### src/rtl/light_timer_if.sv
// Timer request/response bundle between the traffic-light FSM (master) and
// the countdown timer (slave).
interface light_timer_if;
   // Handshake: t_start is a one-cycle request with no ready; the timer always
   // accepts it on the edge it is seen. t_length is valid only with t_start.
   // t_freeze is a level. t_done/t_flicker are one-cycle pulses.
   // t_remaining/t_busy are level status.
   logic       t_start;
   logic [4:0] t_length;
   logic       t_freeze;
   logic       t_done;
   logic       t_flicker;
   logic [4:0] t_remaining;
   logic       t_busy;

   modport master (
      output t_start, t_length, t_freeze,
      input  t_done, t_flicker, t_remaining, t_busy
   );

   modport slave (
      input  t_start, t_length, t_freeze,
      output t_done, t_flicker, t_remaining, t_busy
   );
endinterface

### src/rtl/light_timer.sv
// Countdown timer for the traffic-light controller: prescaled unit countdown
// with expiry pulse, flicker pulses near the end, and freeze/restart support.
module light_timer #(
   parameter int         TICK_DIV       = 4,
   parameter logic [4:0] FLICKER_WINDOW = 5'd4
) (
   input  logic          clk,
   input  logic          reset,
   light_timer_if.slave  tif,
   output logic          state_dbg
);

   localparam int PW = (TICK_DIV > 1) ? $clog2(TICK_DIV) : 1;
   localparam logic [PW-1:0] PRESC_LAST = PW'(TICK_DIV - 1);

   typedef enum logic {
      IDLE = 1'b0,
      RUN  = 1'b1
   } state_e;

   state_e        state;
   logic [PW-1:0] presc;
   logic [4:0]    count;
   logic          done;
   logic          flicker;
   logic          busy;

   logic [4:0]    count_dec;
   logic          unit_edge;

   // RUN always holds count >= 1, so the decrement never wraps.
   assign count_dec = count - 5'd1;
   assign unit_edge = (presc == PRESC_LAST);

   always_ff @(posedge clk) begin
      if (reset) begin
         state   <= IDLE;
         presc   <= '0;
         count   <= '0;
         done    <= 1'b0;
         flicker <= 1'b0;
         busy    <= 1'b0;
      end else begin
         done    <= 1'b0;
         flicker <= 1'b0;
         if (tif.t_start) begin
            count <= tif.t_length;
            presc <= '0;
            if (tif.t_length != 5'd0) begin
               state <= RUN;
               busy  <= 1'b1;
            end else begin
               // A zero-length run expires immediately.
               state <= IDLE;
               busy  <= 1'b0;
               done  <= 1'b1;
            end
         end else if (state == RUN && !tif.t_freeze) begin
            if (unit_edge) begin
               presc <= '0;
               count <= count_dec;
               if (count_dec == 5'd0) begin
                  done  <= 1'b1;
                  state <= IDLE;
                  busy  <= 1'b0;
               end else if (count_dec <= FLICKER_WINDOW) begin
                  flicker <= 1'b1;
               end
            end else begin
               presc <= presc + 1'b1;
            end
         end
      end
   end

   assign tif.t_done      = done;
   assign tif.t_flicker   = flicker;
   assign tif.t_remaining = count;
   assign tif.t_busy      = busy;
   assign state_dbg       = (state == RUN);

endmodule

### src/flat_wrapper.sv
// flat-port wrapper written by rule: the top's interface ports become plain ports
module light_timer_flat 
#(
   parameter int         TICK_DIV       = 4,
   parameter logic [4:0] FLICKER_WINDOW = 5'd4
)
  (clk, reset, state_dbg, tif_t_start, tif_t_length, tif_t_freeze, tif_t_done, tif_t_flicker, tif_t_remaining, tif_t_busy);
  light_timer_if tif_i ();
  input  logic clk;
  input  logic reset;
  output logic state_dbg;
  input wire logic [$bits(tif_i.t_start)-1:0] tif_t_start;
  input wire logic [$bits(tif_i.t_length)-1:0] tif_t_length;
  input wire logic [$bits(tif_i.t_freeze)-1:0] tif_t_freeze;
  output wire logic [$bits(tif_i.t_done)-1:0] tif_t_done;
  output wire logic [$bits(tif_i.t_flicker)-1:0] tif_t_flicker;
  output wire logic [$bits(tif_i.t_remaining)-1:0] tif_t_remaining;
  output wire logic [$bits(tif_i.t_busy)-1:0] tif_t_busy;
  assign tif_i.t_start = tif_t_start;
  assign tif_i.t_length = tif_t_length;
  assign tif_i.t_freeze = tif_t_freeze;
  assign tif_t_done = tif_i.t_done;
  assign tif_t_flicker = tif_i.t_flicker;
  assign tif_t_remaining = tif_i.t_remaining;
  assign tif_t_busy = tif_i.t_busy;
  light_timer #(.TICK_DIV(TICK_DIV), .FLICKER_WINDOW(FLICKER_WINDOW)) u_core (.clk(clk), .reset(reset), .tif(tif_i), .state_dbg(state_dbg));
endmodule
### config.mk
export PLATFORM = ihp-sg13g2
export DESIGN_NAME = light_timer_flat
export DESIGN_NICKNAME = d
export VERILOG_FILES = /design/src/rtl/light_timer_if.sv /design/src/rtl/light_timer.sv /design/src/flat_wrapper.sv
export SDC_FILE = /design/constraint.sdc
export NUM_CORES = 1
export LEC_CHECK = 0
export CAP_MARGIN = 25
export CELL_PAD_IN_SITES_DETAIL_PLACEMENT = 0
export CELL_PAD_IN_SITES_GLOBAL_PLACEMENT = 1
export CORE_AREA = 18 18 81 84
export DETAILED_ROUTE_END_ITERATION = 10
export DIE_AREA = 0 0 99 102
export DONT_BUFFER_PORTS = 1
export GPL_ROUTABILITY_DRIVEN = 0
export PLACE_DENSITY_LB_ADDON = 0.3
export SYNTH_ARGS = -nofsm -noshare
export SYNTH_HDL_FRONTEND = slang
export SYNTH_SLANG_ARGS = --single-unit
export TNS_END_PERCENT = 10
### constraint.sdc
create_clock -name clk -period 2.4 [get_ports clk]
set_input_delay 0 -clock clk [delete_from_list [all_inputs] [get_ports clk]]
set_output_delay 0 -clock clk [all_outputs]
set_load 0.01 [all_outputs]
==> results.md, run 1 <==
- Maximum clock frequency: between 0.7 and 0.8 GHz
- # fillers: between 200 and 300
- Largest vdd supply drop: 1264 uV
- Count of cells resized by post-cts repair: 0
- Std cell rows: 17
- Residual DRC: 0
- Area of the core: 4010 um2
- Crit Path Max Fanout: 7
- Dominant cells by area after synthesis: dfrbpq_1 (51%), xnor2_1 (9.1%), nor4_1 (5.7%), o21ai_1 (5.7%), a21oi_1 (3.8%)
- Area after DPL: 1011 um2
- Synth Instances: 57
- Hold_sp: tif_t_start
- Delay contributed by the slowest stage of the critical path: 390 ps
- Seq cells post-synth: 10
- Via count: around 430
- Antenna Diode Count: 0
- Number of setup violations in the final report: 0
- Commonest cells post-synth: dfrbpq_1 (10), o21ai_1 (6), xnor2_1 (6)
- Clock slew seen by the registers of the worst setup and hold paths: roughly 60 ps
- Synthesis-to-layout area growth: 22.67%
- Arrival time at the worst endpoint: approximately 1400 ps
- Starting utilization of the core area: 0.2376
- Critical register-to-register path startpoint: u_core.tif.t_busy$_SDFFE_PP0P_
- Reg-to-reg critical path endpoint: u_core.tif.t_remaining[1]$_SDFFE_PP0P_
- Leakage power: 181.2 nW
- Die Y: 102 um
- Fraction of final layout cells with drive strength greater than 1: 0.06579
- Die width: roughly 99 um
- Number of top-level design ports: 18
- Worst hold stages: 3
- Final instance area: 1168 um2
- Layout net count: between 80 and 90
- Number of max-fanout violations in the final report: 0
- Reg-to-reg setup timing slack: ~1000 ps
- Hold path endpoint: u_core.tif.t_remaining[3]$_SDFFE_PP0P_
- Tapcells inserted: 0
- Average cell area after synthesis: around 17 um2
- Final hold violations: 0
- Detailed Routing Iterations Pass 1: 3
- Via-to-Cell Ratio: 5.684
- Total count of max-transition violations in the final report: 0
- Yosys top cell area share: 0.5143
- Average detailed-routed wire length per instance: 24.42 um
- Worst setup startpoint: u_core.tif.t_busy$_SDFFE_PP0P_
- Antenna Nets Post-Route: 0
- Kind of path behind the tightest hold check: input port to flop
- Clock tree buffer depth: 2
- H-Tree Depth: 1
- Area of the die: 10100 um2
- Half-perimeter wire length after detailed placement: 1451 um
- Count of routing violations after the opening detailed-route iteration: 50
- Sequential share of the synthesized area: 0.5143
- Layout Skew: 0.7364 ps
- CTS tree: built
- Crit-path cells: nand2_2 -> nor4_1 -> nor2_1 -> a221oi_1 -> dlygate4sd3_1
- Worst Tran Pin Value: 235.0 ps
- Vias in the first global route: 466
- Clock Sink Count: 10
- Number of buffers and inverters on the critical path: 1
- Post-route minimum period: approximately 1400 ps
- Worst setup path category: flop to flop
- Worst max-slew margin expressed relative to the limit: 0.9063
- Sum Neg Setup Slack: 0 ps
- Distinct cells, synth: 20
- Fraction of the cycle the final worst path needs: 0.5724
- Critical Path Slowest Stage Cell: dlygate4sd3_1
- # port buffers: 0
- RSZ-0062 raised after global routing: false
- Pin count of the biggest net entering global routing: 9
- Leftover overflow at the end of global routing: 0
- Total global routing track utilization: 0.02879
- Most common cell in the synthesized netlist: dfrbpq_1
- Worst EP required: 2450 ps
- Clock Root Buffer: buf_2
- Global-route wire length before repair: 3045 um
- Post-synth top area cell: dfrbpq_1
- Setup bufs post-CTS: 0
- Most instantiated flip-flop cell in the synthesis netlist: dfrbpq_1
- Area of the mapped netlist: ~950 um2
- Hold-fix buffers, CTS: 8
- Number of maximum-capacitance constraint violations: 0
- Largest delay share family, worst path: simple AND/OR/NAND/NOR gates
- Register-to-Register Path Depth: 5
- Skew-Pair Late Insertion Delay: about 160 ps
- CP Capture Type: flop
- Antenna violations before repair: 0
- Inserted Clock Buffers: 3
- Critical Path Source Type: flop
- Result of the run: completed
- Count of warnings emitted by yosys: 1
- Cell Pwr Density: 278.5 nW/um2
- Post-Route WL: 1856 um
-- kinds of logic (layout without fill, tap and decap cells) --
family | Yosys count | count (layout) | share of synthesized area
AOI/OAI and AO/OA | 11 | 11 | 0.1105
xor gates and xnor gates | 6 | 6 | 0.09143
DFF | 10 | 10 | 0.5143
buffers and inverters | 4 | 14 | 0.02476
other | 1 | 10 | 0.007619
and+or+nand+nor | 25 | 25 | 0.2514
-- worst max path at each step --
| stage | end | depth (start not counted) |
|---|---|---|
| floorplan | u_core.tif.t_done$_SDFF_PP0_ | 4 |
| global placement | u_core.tif.t_done$_SDFF_PP0_ | 4 |
| detailed placement | u_core.tif.t_done$_SDFF_PP0_ | 4 |
| CTS | u_core.tif.t_remaining[1]$_SDFFE_PP0P_ | 5 |
| global route | u_core.tif.t_remaining[1]$_SDFFE_PP0P_ | 5 |
| finish | u_core.tif.t_remaining[1]$_SDFFE_PP0P_ | 5 |
-- stage by stage --
stage	power, mW	setup WS [ps]	utilization	cells	hold slack (ps)
after floorplan	0.2566	1544	-	66	55.75
after global placement	0.2612	1398	0.2520	65	60.84
after detailed placement	0.2609	1395	0.2520	65	61.88
after CTS	0.3312	1013	0.2914	76	7.851
after global routing	0.3432	890.5	0.2914	76	21.67
final	0.3254	1026	0.2914	76	14.91
-- power breakdown --
part,switching (mW),internal (mW)
sequential,0.00836,0.232
clock,0.0343,0.0249
combinational,0.0109,0.0149
total,0.0536,0.272
-- sequential cells by signal (all words and copies together) (netlist names) --
| signal | cells |
|---|---|
| u_core.presc | 2 |
| u_core.tif.t_busy | 1 |
| u_core.tif.t_done | 1 |
| u_core.tif.t_flicker | 1 |
| u_core.tif.t_remaining | 5 |
-- layer usage --
layer	share of wire	wire, um	GRT usage	up-vias
Metal5	0	0	0	-
Metal2	0.53	984	0.07193	199
Metal4	0	0	0	0
Metal3	0.47	872	0.04571	0
Metal1	-	-	-	233
-- worst min-delay path, cell delays in order --
cell,delay (ps)
nand2b_1,70
nand2_1,50
a21oi_1,30
-- placed cells by master, fill, tap and decap left out, drive strengths merged --
cell,Yosys,routed
and2,1,1
or2,2,2
nor3,3,3
tiehi,1,10
buf,1,3
nor2b,2,2
a221oi,1,1
dfrbpq,10,10
o21ai,6,6
nor2,4,4
nor4,5,5
nand2,2,2
nand2b,4,4
a21oi,4,4
dlygate4sd3,0,8
or4,1,1
xnor2,6,6
inv,3,3
nand3,1,1
-- cell type report --
type	instances	area, um2	area share
flip-flops and latches	10	489.9	0.4193
multi-input cells	42	431.8	0.3696
repair buffers	8	130.6	0.1118
tie cells	10	72.58	0.06211
clock buffers	3	27.22	0.02329
inverters	3	16.33	0.01398
Power figures use the tool's default switching activity.
==> run 2, diff against run 1 <==
Settings changed: ABC_AREA from default to 1.
Clock period 2.4 ns to 1.2 ns, I/O delays scaled along.
==> results.md, run 2 <==
- Count of routing violations after the opening detailed-route iteration: 25
- Worst setup path end: u_core.tif.t_flicker$_SDFF_PP0_
- Crit-path cells: dlygate4sd3_1 -> inv_1 -> nand2_1 -> nor2_1 -> nand3_1 -> nor3_1
- Reg-to-reg setup timing slack: 280 ps
- Crit Path Max Fanout: 6
- Worst EP required: 1220 ps
- Worst max-slew margin expressed relative to the limit: 0.9246
- Distinct cells, synth: 24
- Layout Skew: 13.71 ps
- Area of the core: 4010 um2
- Sequential share of power: 0.716
- Clock Sink Count: 10
- Average detailed-routed wire length per instance: 23.04 um
- Final hold violations: 0
- Skew-Pair Late Insertion Delay: 170 ps
- Clock tree buffer depth: 2
- Total global routing track utilization: 0.03264
- Kind of path behind the tightest hold check: input port to flop
- Number of setup violations in the final report: 0
- Result of the run: completed
- Register-to-Register Path Depth: 6
- Worst setup startpoint: reset
- Number of buffers and inverters on the critical path: 2
- Gate power share: 0.097
- Via-to-Cell Ratio: 5.391
- Seq cells post-synth: 10
- Commonest cells post-synth: nand2_1 (15), dfrbpq_1 (10), a21oi_1 (7), inv_1 (7), nor2_1 (6)
- Starting utilization of the core area: 0.2756
- Half-perimeter wire length after detailed placement: 1707 um
- Flip-flop count of the largest register after layout: 5
- Worst setup path category: input port to flop
- Critical register-to-register path startpoint: u_core.tif.t_busy$_SDFFE_PP0P_
- Most instantiated flip-flop cell in the synthesis netlist: dfrbpq_1
- Die width: about 99 um
- Die Y: 102 um
- Count of cells resized by post-cts repair: 0
- Least setup slack across all paths after layout: about 260 ps
- Leakage power: approximately 180 nW
- Final Util: 0.3032
- Inserted Clock Buffers: 3
- Levels on crit path: 6
- Leftover overflow at the end of global routing: 0
- # port buffers: 0
- Fraction of the cycle the final worst path needs: 0.7853
- Via count: 496
- Global-route wire length before repair: approximately 3500 um
- Number of top-level design ports: 18
- Reg-to-reg critical path endpoint: u_core.tif.t_done$_SDFF_PP0_
- Largest delay share family, worst path: buffers and inverters
- Dominant cells by area after synthesis: dfrbpq_1 (44%), nand2_1 (9.9%), a21oi_1 (5.7%), nor2_2 (4.9%), nor3_1 (4.1%)
- CP Capture Type: flop
- Count of warnings emitted by yosys: 1
- Share of total power in the clock network: 0.187
- Synth Instances: 79
- Clock slew seen by the registers of the worst setup and hold paths: ~70 ps
- Area of the mapped netlist: ~1100 um2
- Fraction of final layout cells with drive strength greater than 1: 0.1413
- Most frequent standard cell in the layout excluding fill and tap cells: nand2_1
- Antenna violations before repair: 0
- Critical Path Slowest Stage Cell: dlygate4sd3_1
- Post-synth top area cell: dfrbpq_1
- Layout net count: around 100
- Yosys top cell area share: 0.4434
- Largest vdd supply drop: approximately 1500 uV
- Sum Neg Setup Slack: 0 ps
- Synthesis-to-layout area growth: 10.02%
- Post-Route WL: 2120 um
- Worst setup timing slack at the placement stage: about 310 ps
- CTS tree: built
- Switching power summed over all nets: 127.8 uW
- Vias in the first global route: between 500 and 600
- Maximum clock frequency: 1.061 GHz
- Total count of max-transition violations in the final report: 0
- Average cell area after synthesis: 13.99 um2
- Arrival time at the worst endpoint: around 960 ps
- Post-route minimum period: 942.3 ps
- Most common cell in the synthesized netlist: nand2_1
- Std cell rows: 17
- Cell Pwr Density: about 550 nW/um2
- Critical Path Source Type: input port
- Sequential share of the synthesized area: 0.4434
- Worst Tran Pin Value: about 190 ps
- Residual DRC: 0
- Area of the die: 10100 um2
- Tapcells inserted: 0
- Most used cells in the layout excluding fill and tap cells: nand2_1 (15), dfrbpq_1 (10), tiehi (10)
- Switching fraction of total power: 0.1909
- Number of maximum-capacitance constraint violations: 0
- Clock Root Buffer: buf_2
- Antenna Diode Count: 0
- H-Tree Depth: 1
- Internal power: about 540 uW
- Antenna Nets Post-Route: 0
- Delay contributed by the slowest stage of the critical path: 450 ps
- Pin count of the biggest net entering global routing: 8
- RSZ-0062 raised after global routing: false
- Number of max-fanout violations in the final report: 0
- Detailed Routing Iterations Pass 1: 2
- Design Power: 669.3 uW
run 2: cell count changes after synthesis, sizes merged, moves of 2 or more:
cell    change
nor4        -4
o21ai       -3
nand2      +15
nor3        +3
nand2b      -4
nand3       +2
inv         +6
a21oi       +3
xnor2       -5
or2         -2
nor2        +7
run 2: worst min-delay path by stage:
stage	end	from	cells after the start
after CTS	u_core.tif.t_remaining[2]$_SDFFE_PP0P_	tif_t_length[2]	2
after global placement	u_core.tif.t_remaining[2]$_SDFFE_PP0P_	reset	1
after detailed placement	u_core.tif.t_remaining[1]$_SDFFE_PP0P_	reset	1
after global routing	u_core.tif.t_remaining[2]$_SDFFE_PP0P_	tif_t_length[2]	2
final	u_core.tif.t_remaining[2]$_SDFFE_PP0P_	tif_t_length[2]	2
after floorplan	u_core.tif.t_remaining[1]$_SDFFE_PP0P_	reset	1
run 2: cell families (layout without fill, tap and decap cells):
kind of cell,after synthesis,in the layout,synth area share
other,1,10,0.006568
AND/OR/NAND/NOR,43,43,0.3416
buffers and inverters,11,15,0.07882
XOR/XNOR,2,2,0.02627
flip-flops,10,10,0.4434
AO/OA/AOI/OAI,12,12,0.1034
run 2: per-stage QoR:
step | hold slack (ps) | instance area, um2 | std cells
5_1_grt | 13.59 | 1216 | 92
3_5_place_dp | 58.30 | 1139 | 86
4_1_cts | 4.817 | 1216 | 92
6_report | 7.018 | 1216 | 92
3_3_place_gp | 57.42 | 1139 | 86
2_1_floorplan | 52.72 | 1170 | 88
run 2: cell type report:
cell class / instances / area (um2)
timing repair buffer: 3 / 48.99
fill: 284 / 2794
multi-input combinational: 57 / 520.7
tie: 10 / 72.58
inverter: 9 / 56.25
sequential: 10 / 489.9
clock buffer: 3 / 27.22
run 2: power groups by stage:
stage | clock network [mW] | registers, mW | logic, mW
6_report | 0.125 | 0.479 | 0.0649
3_5_place_dp | 0 | 0.489 | 0.0550
2_1_floorplan | 0 | 0.483 | 0.0538
5_1_grt | 0.142 | 0.481 | 0.0743
3_3_place_gp | 0 | 0.488 | 0.0557
4_1_cts | 0.129 | 0.480 | 0.0652
run 2: repair_timing:
action                    in CTS  in global routing
setup buffers                  0                  0
hold buffers                   3                  0
hold endpoints to repair       7                  0
run 2: layer usage:
metal | up-vias | GRT usage | wire length (um) | part of all wire
Metal1 | 279 | - | - | -
Metal2 | 217 | 0.08087 | 1205 | 0.57
Metal3 | 0 | 0.05240 | 914 | 0.43
Metal4 | 0 | 0 | 0 | 0
Metal5 | - | 0 | 0 | 0
==> run 3, diff against run 2 <==
Clock period 1.2 ns to 0.85 ns, I/O delays scaled along.
==> results.md, run 3 (synthesized netlist as in run 2, its figures left out) <==
- Arrival time at the worst endpoint: around 840 ps
- Final Util: 0.3434
- Die width: 99 um
- Area of the die: between 10000 and 15000 um2
- Leakage power: 165.3 nW
- Crit Path Max Fanout: 4
- Inserted Clock Buffers: 3
- CP Capture Type: flop
- Half-perimeter wire length after detailed placement: 1750 um
- Clock Sink Count: 10
- Most used cells in the layout excluding fill and tap cells: nand2_1 (13), buf_1 (12), tiehi (10)
- Antenna Diode Count: 0
- Antenna violations before repair: 0
- Most frequent standard cell in the layout excluding fill and tap cells: nand2_1
- Detailed Routing Iterations Pass 1: 4
- Worst max-slew margin expressed relative to the limit: 0.9412
- Area after DPL: 1183 um2
- Worst Hold Slack: 2.662 ps
- Design Power: 977.6 uW
- Final std cells w/o fill: 107
- Number of maximum-capacitance constraint violations: 0
- Residual DRC: 0
- Area of the core: 4010 um2
- Fraction of the cycle the final worst path needs: 0.9396
- Fraction of final layout cells with drive strength greater than 1: 0.2243
- Global-route wire length before repair: between 3000 and 4000 um
- Register-to-Register Path Depth: 6
- Tapcells inserted: 0
- Count of routing violations after the opening detailed-route iteration: 25
- # fillers: around 290
- Post-Route WL: roughly 2300 um
- Cell Pwr Density: roughly 710 nW/um2
- Via count: 557
- Die Y: between 100 and 150 um
- Result of the run: completed
- Worst Tran Pin Value: 147.4 ps
- CTS tree: built
- Number of max-fanout violations in the final report: 0
- Via-to-Cell Ratio: 5.206
- Number of setup violations in the final report: 0
- Worst EP required: 900 ps
- Number of top-level design ports: 18
- Final hold violations: 0
- Kind of path behind the tightest hold check: input port to flop
- Pin count of the biggest net entering global routing: 8
- # port buffers: 0
- Worst setup path category: flop to flop
- Vias in the first global route: between 500 and 600
- Layout Skew: 8.385 ps
- Sum Neg Setup Slack: 0 ps
- Average detailed-routed wire length per instance: 21.85 um
- Worst setup timing slack at the placement stage: 76.23 ps
- Std cell rows: 17
- Total placed cells including tap cells: 92
- Largest vdd supply drop: 3428 uV
- Clock Root Buffer: buf_2
- Post-route minimum period: 798.6 ps
- Starting utilization of the core area: 0.2756
- Synthesis-to-layout area growth: 24.63%
- Least setup slack across all paths after layout: 51.36 ps
- Clock tree buffer depth: 2
- Flip-flop count of the largest register after layout: 5
- Leftover overflow at the end of global routing: 0
- Critical Path Source Type: flop
- Antenna Nets Post-Route: 0
- Worst hold stages: 2
- Maximum clock frequency: 1.252 GHz
- Total global routing track utilization: 0.03463
- H-Tree Depth: 1
- Clock slew seen by the registers of the worst setup and hold paths: 70 ps
- Skew-Pair Late Insertion Delay: 170 ps
- Final instance area: between 1000 and 1500 um2
- Total count of max-transition violations in the final report: 0
- Layout net count: 118
-- run 3: worst paths after layout --
path | from | endpoint | slack (ps)
worst min register to register | u_core.tif.t_remaining[0]$_SDFFE_PP0P_ | u_core.tif.t_remaining[0]$_SDFFE_PP0P_ | 300
worst min-delay path | tif_t_start | u_core.tif.t_remaining[0]$_SDFFE_PP0P_ | 3
worst max register to register | u_core.tif.t_busy$_SDFFE_PP0P_ | u_core.tif.t_done$_SDFF_PP0_ | 50
worst max-delay path | u_core.tif.t_busy$_SDFFE_PP0P_ | u_core.tif.t_done$_SDFF_PP0_ | 50
-- run 3: repair_timing --
item | 4_1_cts | 5_1_grt
setup buffers | 0 | 7
setup endpoints to repair | 0 | 6
resized for setup | 0 | 12
hold endpoints to repair | 7 | 0
hold buffers | 5 | 0
-- run 3: layout make-up --
class / instances / area [um2] / share of cell area
timing repair buffer: 18 / 176.0 / 0.1278
clock buffer: 3 / 27.22 / 0.01976
multi-input combinational: 57 / 546.1 / 0.3966
tie: 10 / 72.58 / 0.05270
inverter: 9 / 56.25 / 0.04084
sequential: 10 / 499.0 / 0.3623
-- run 3: power by group --
| part | internal (mW) | switching [mW] | total, mW |
|---|---|---|---|
| Combinational | 0.0572 | 0.0735 | 0.131 |
| Clock | 0.0706 | 0.108 | 0.179 |
| Sequential | 0.657 | 0.0107 | 0.668 |
| Total | 0.785 | 0.193 | 0.978 |
-- run 3: worst max-delay path, cell delays in order (launching register included) --
cell and delay, ps:
dfrbpq_1 200, nand2_2 70, nor2_2 120, inv_2 50
nor3_2 130, nor2_2 60, nor2_2 50
-- run 3: per-layer routing --
layer	part of all wire	vias to the layer above	routed length [um]	track usage
Metal2	0.58	247	1357	0.08510
Metal5	0	-	0	0
Metal4	0.0038	0	9	0
Metal1	-	306	-	-
Metal3	0.42	4	971	0.05611
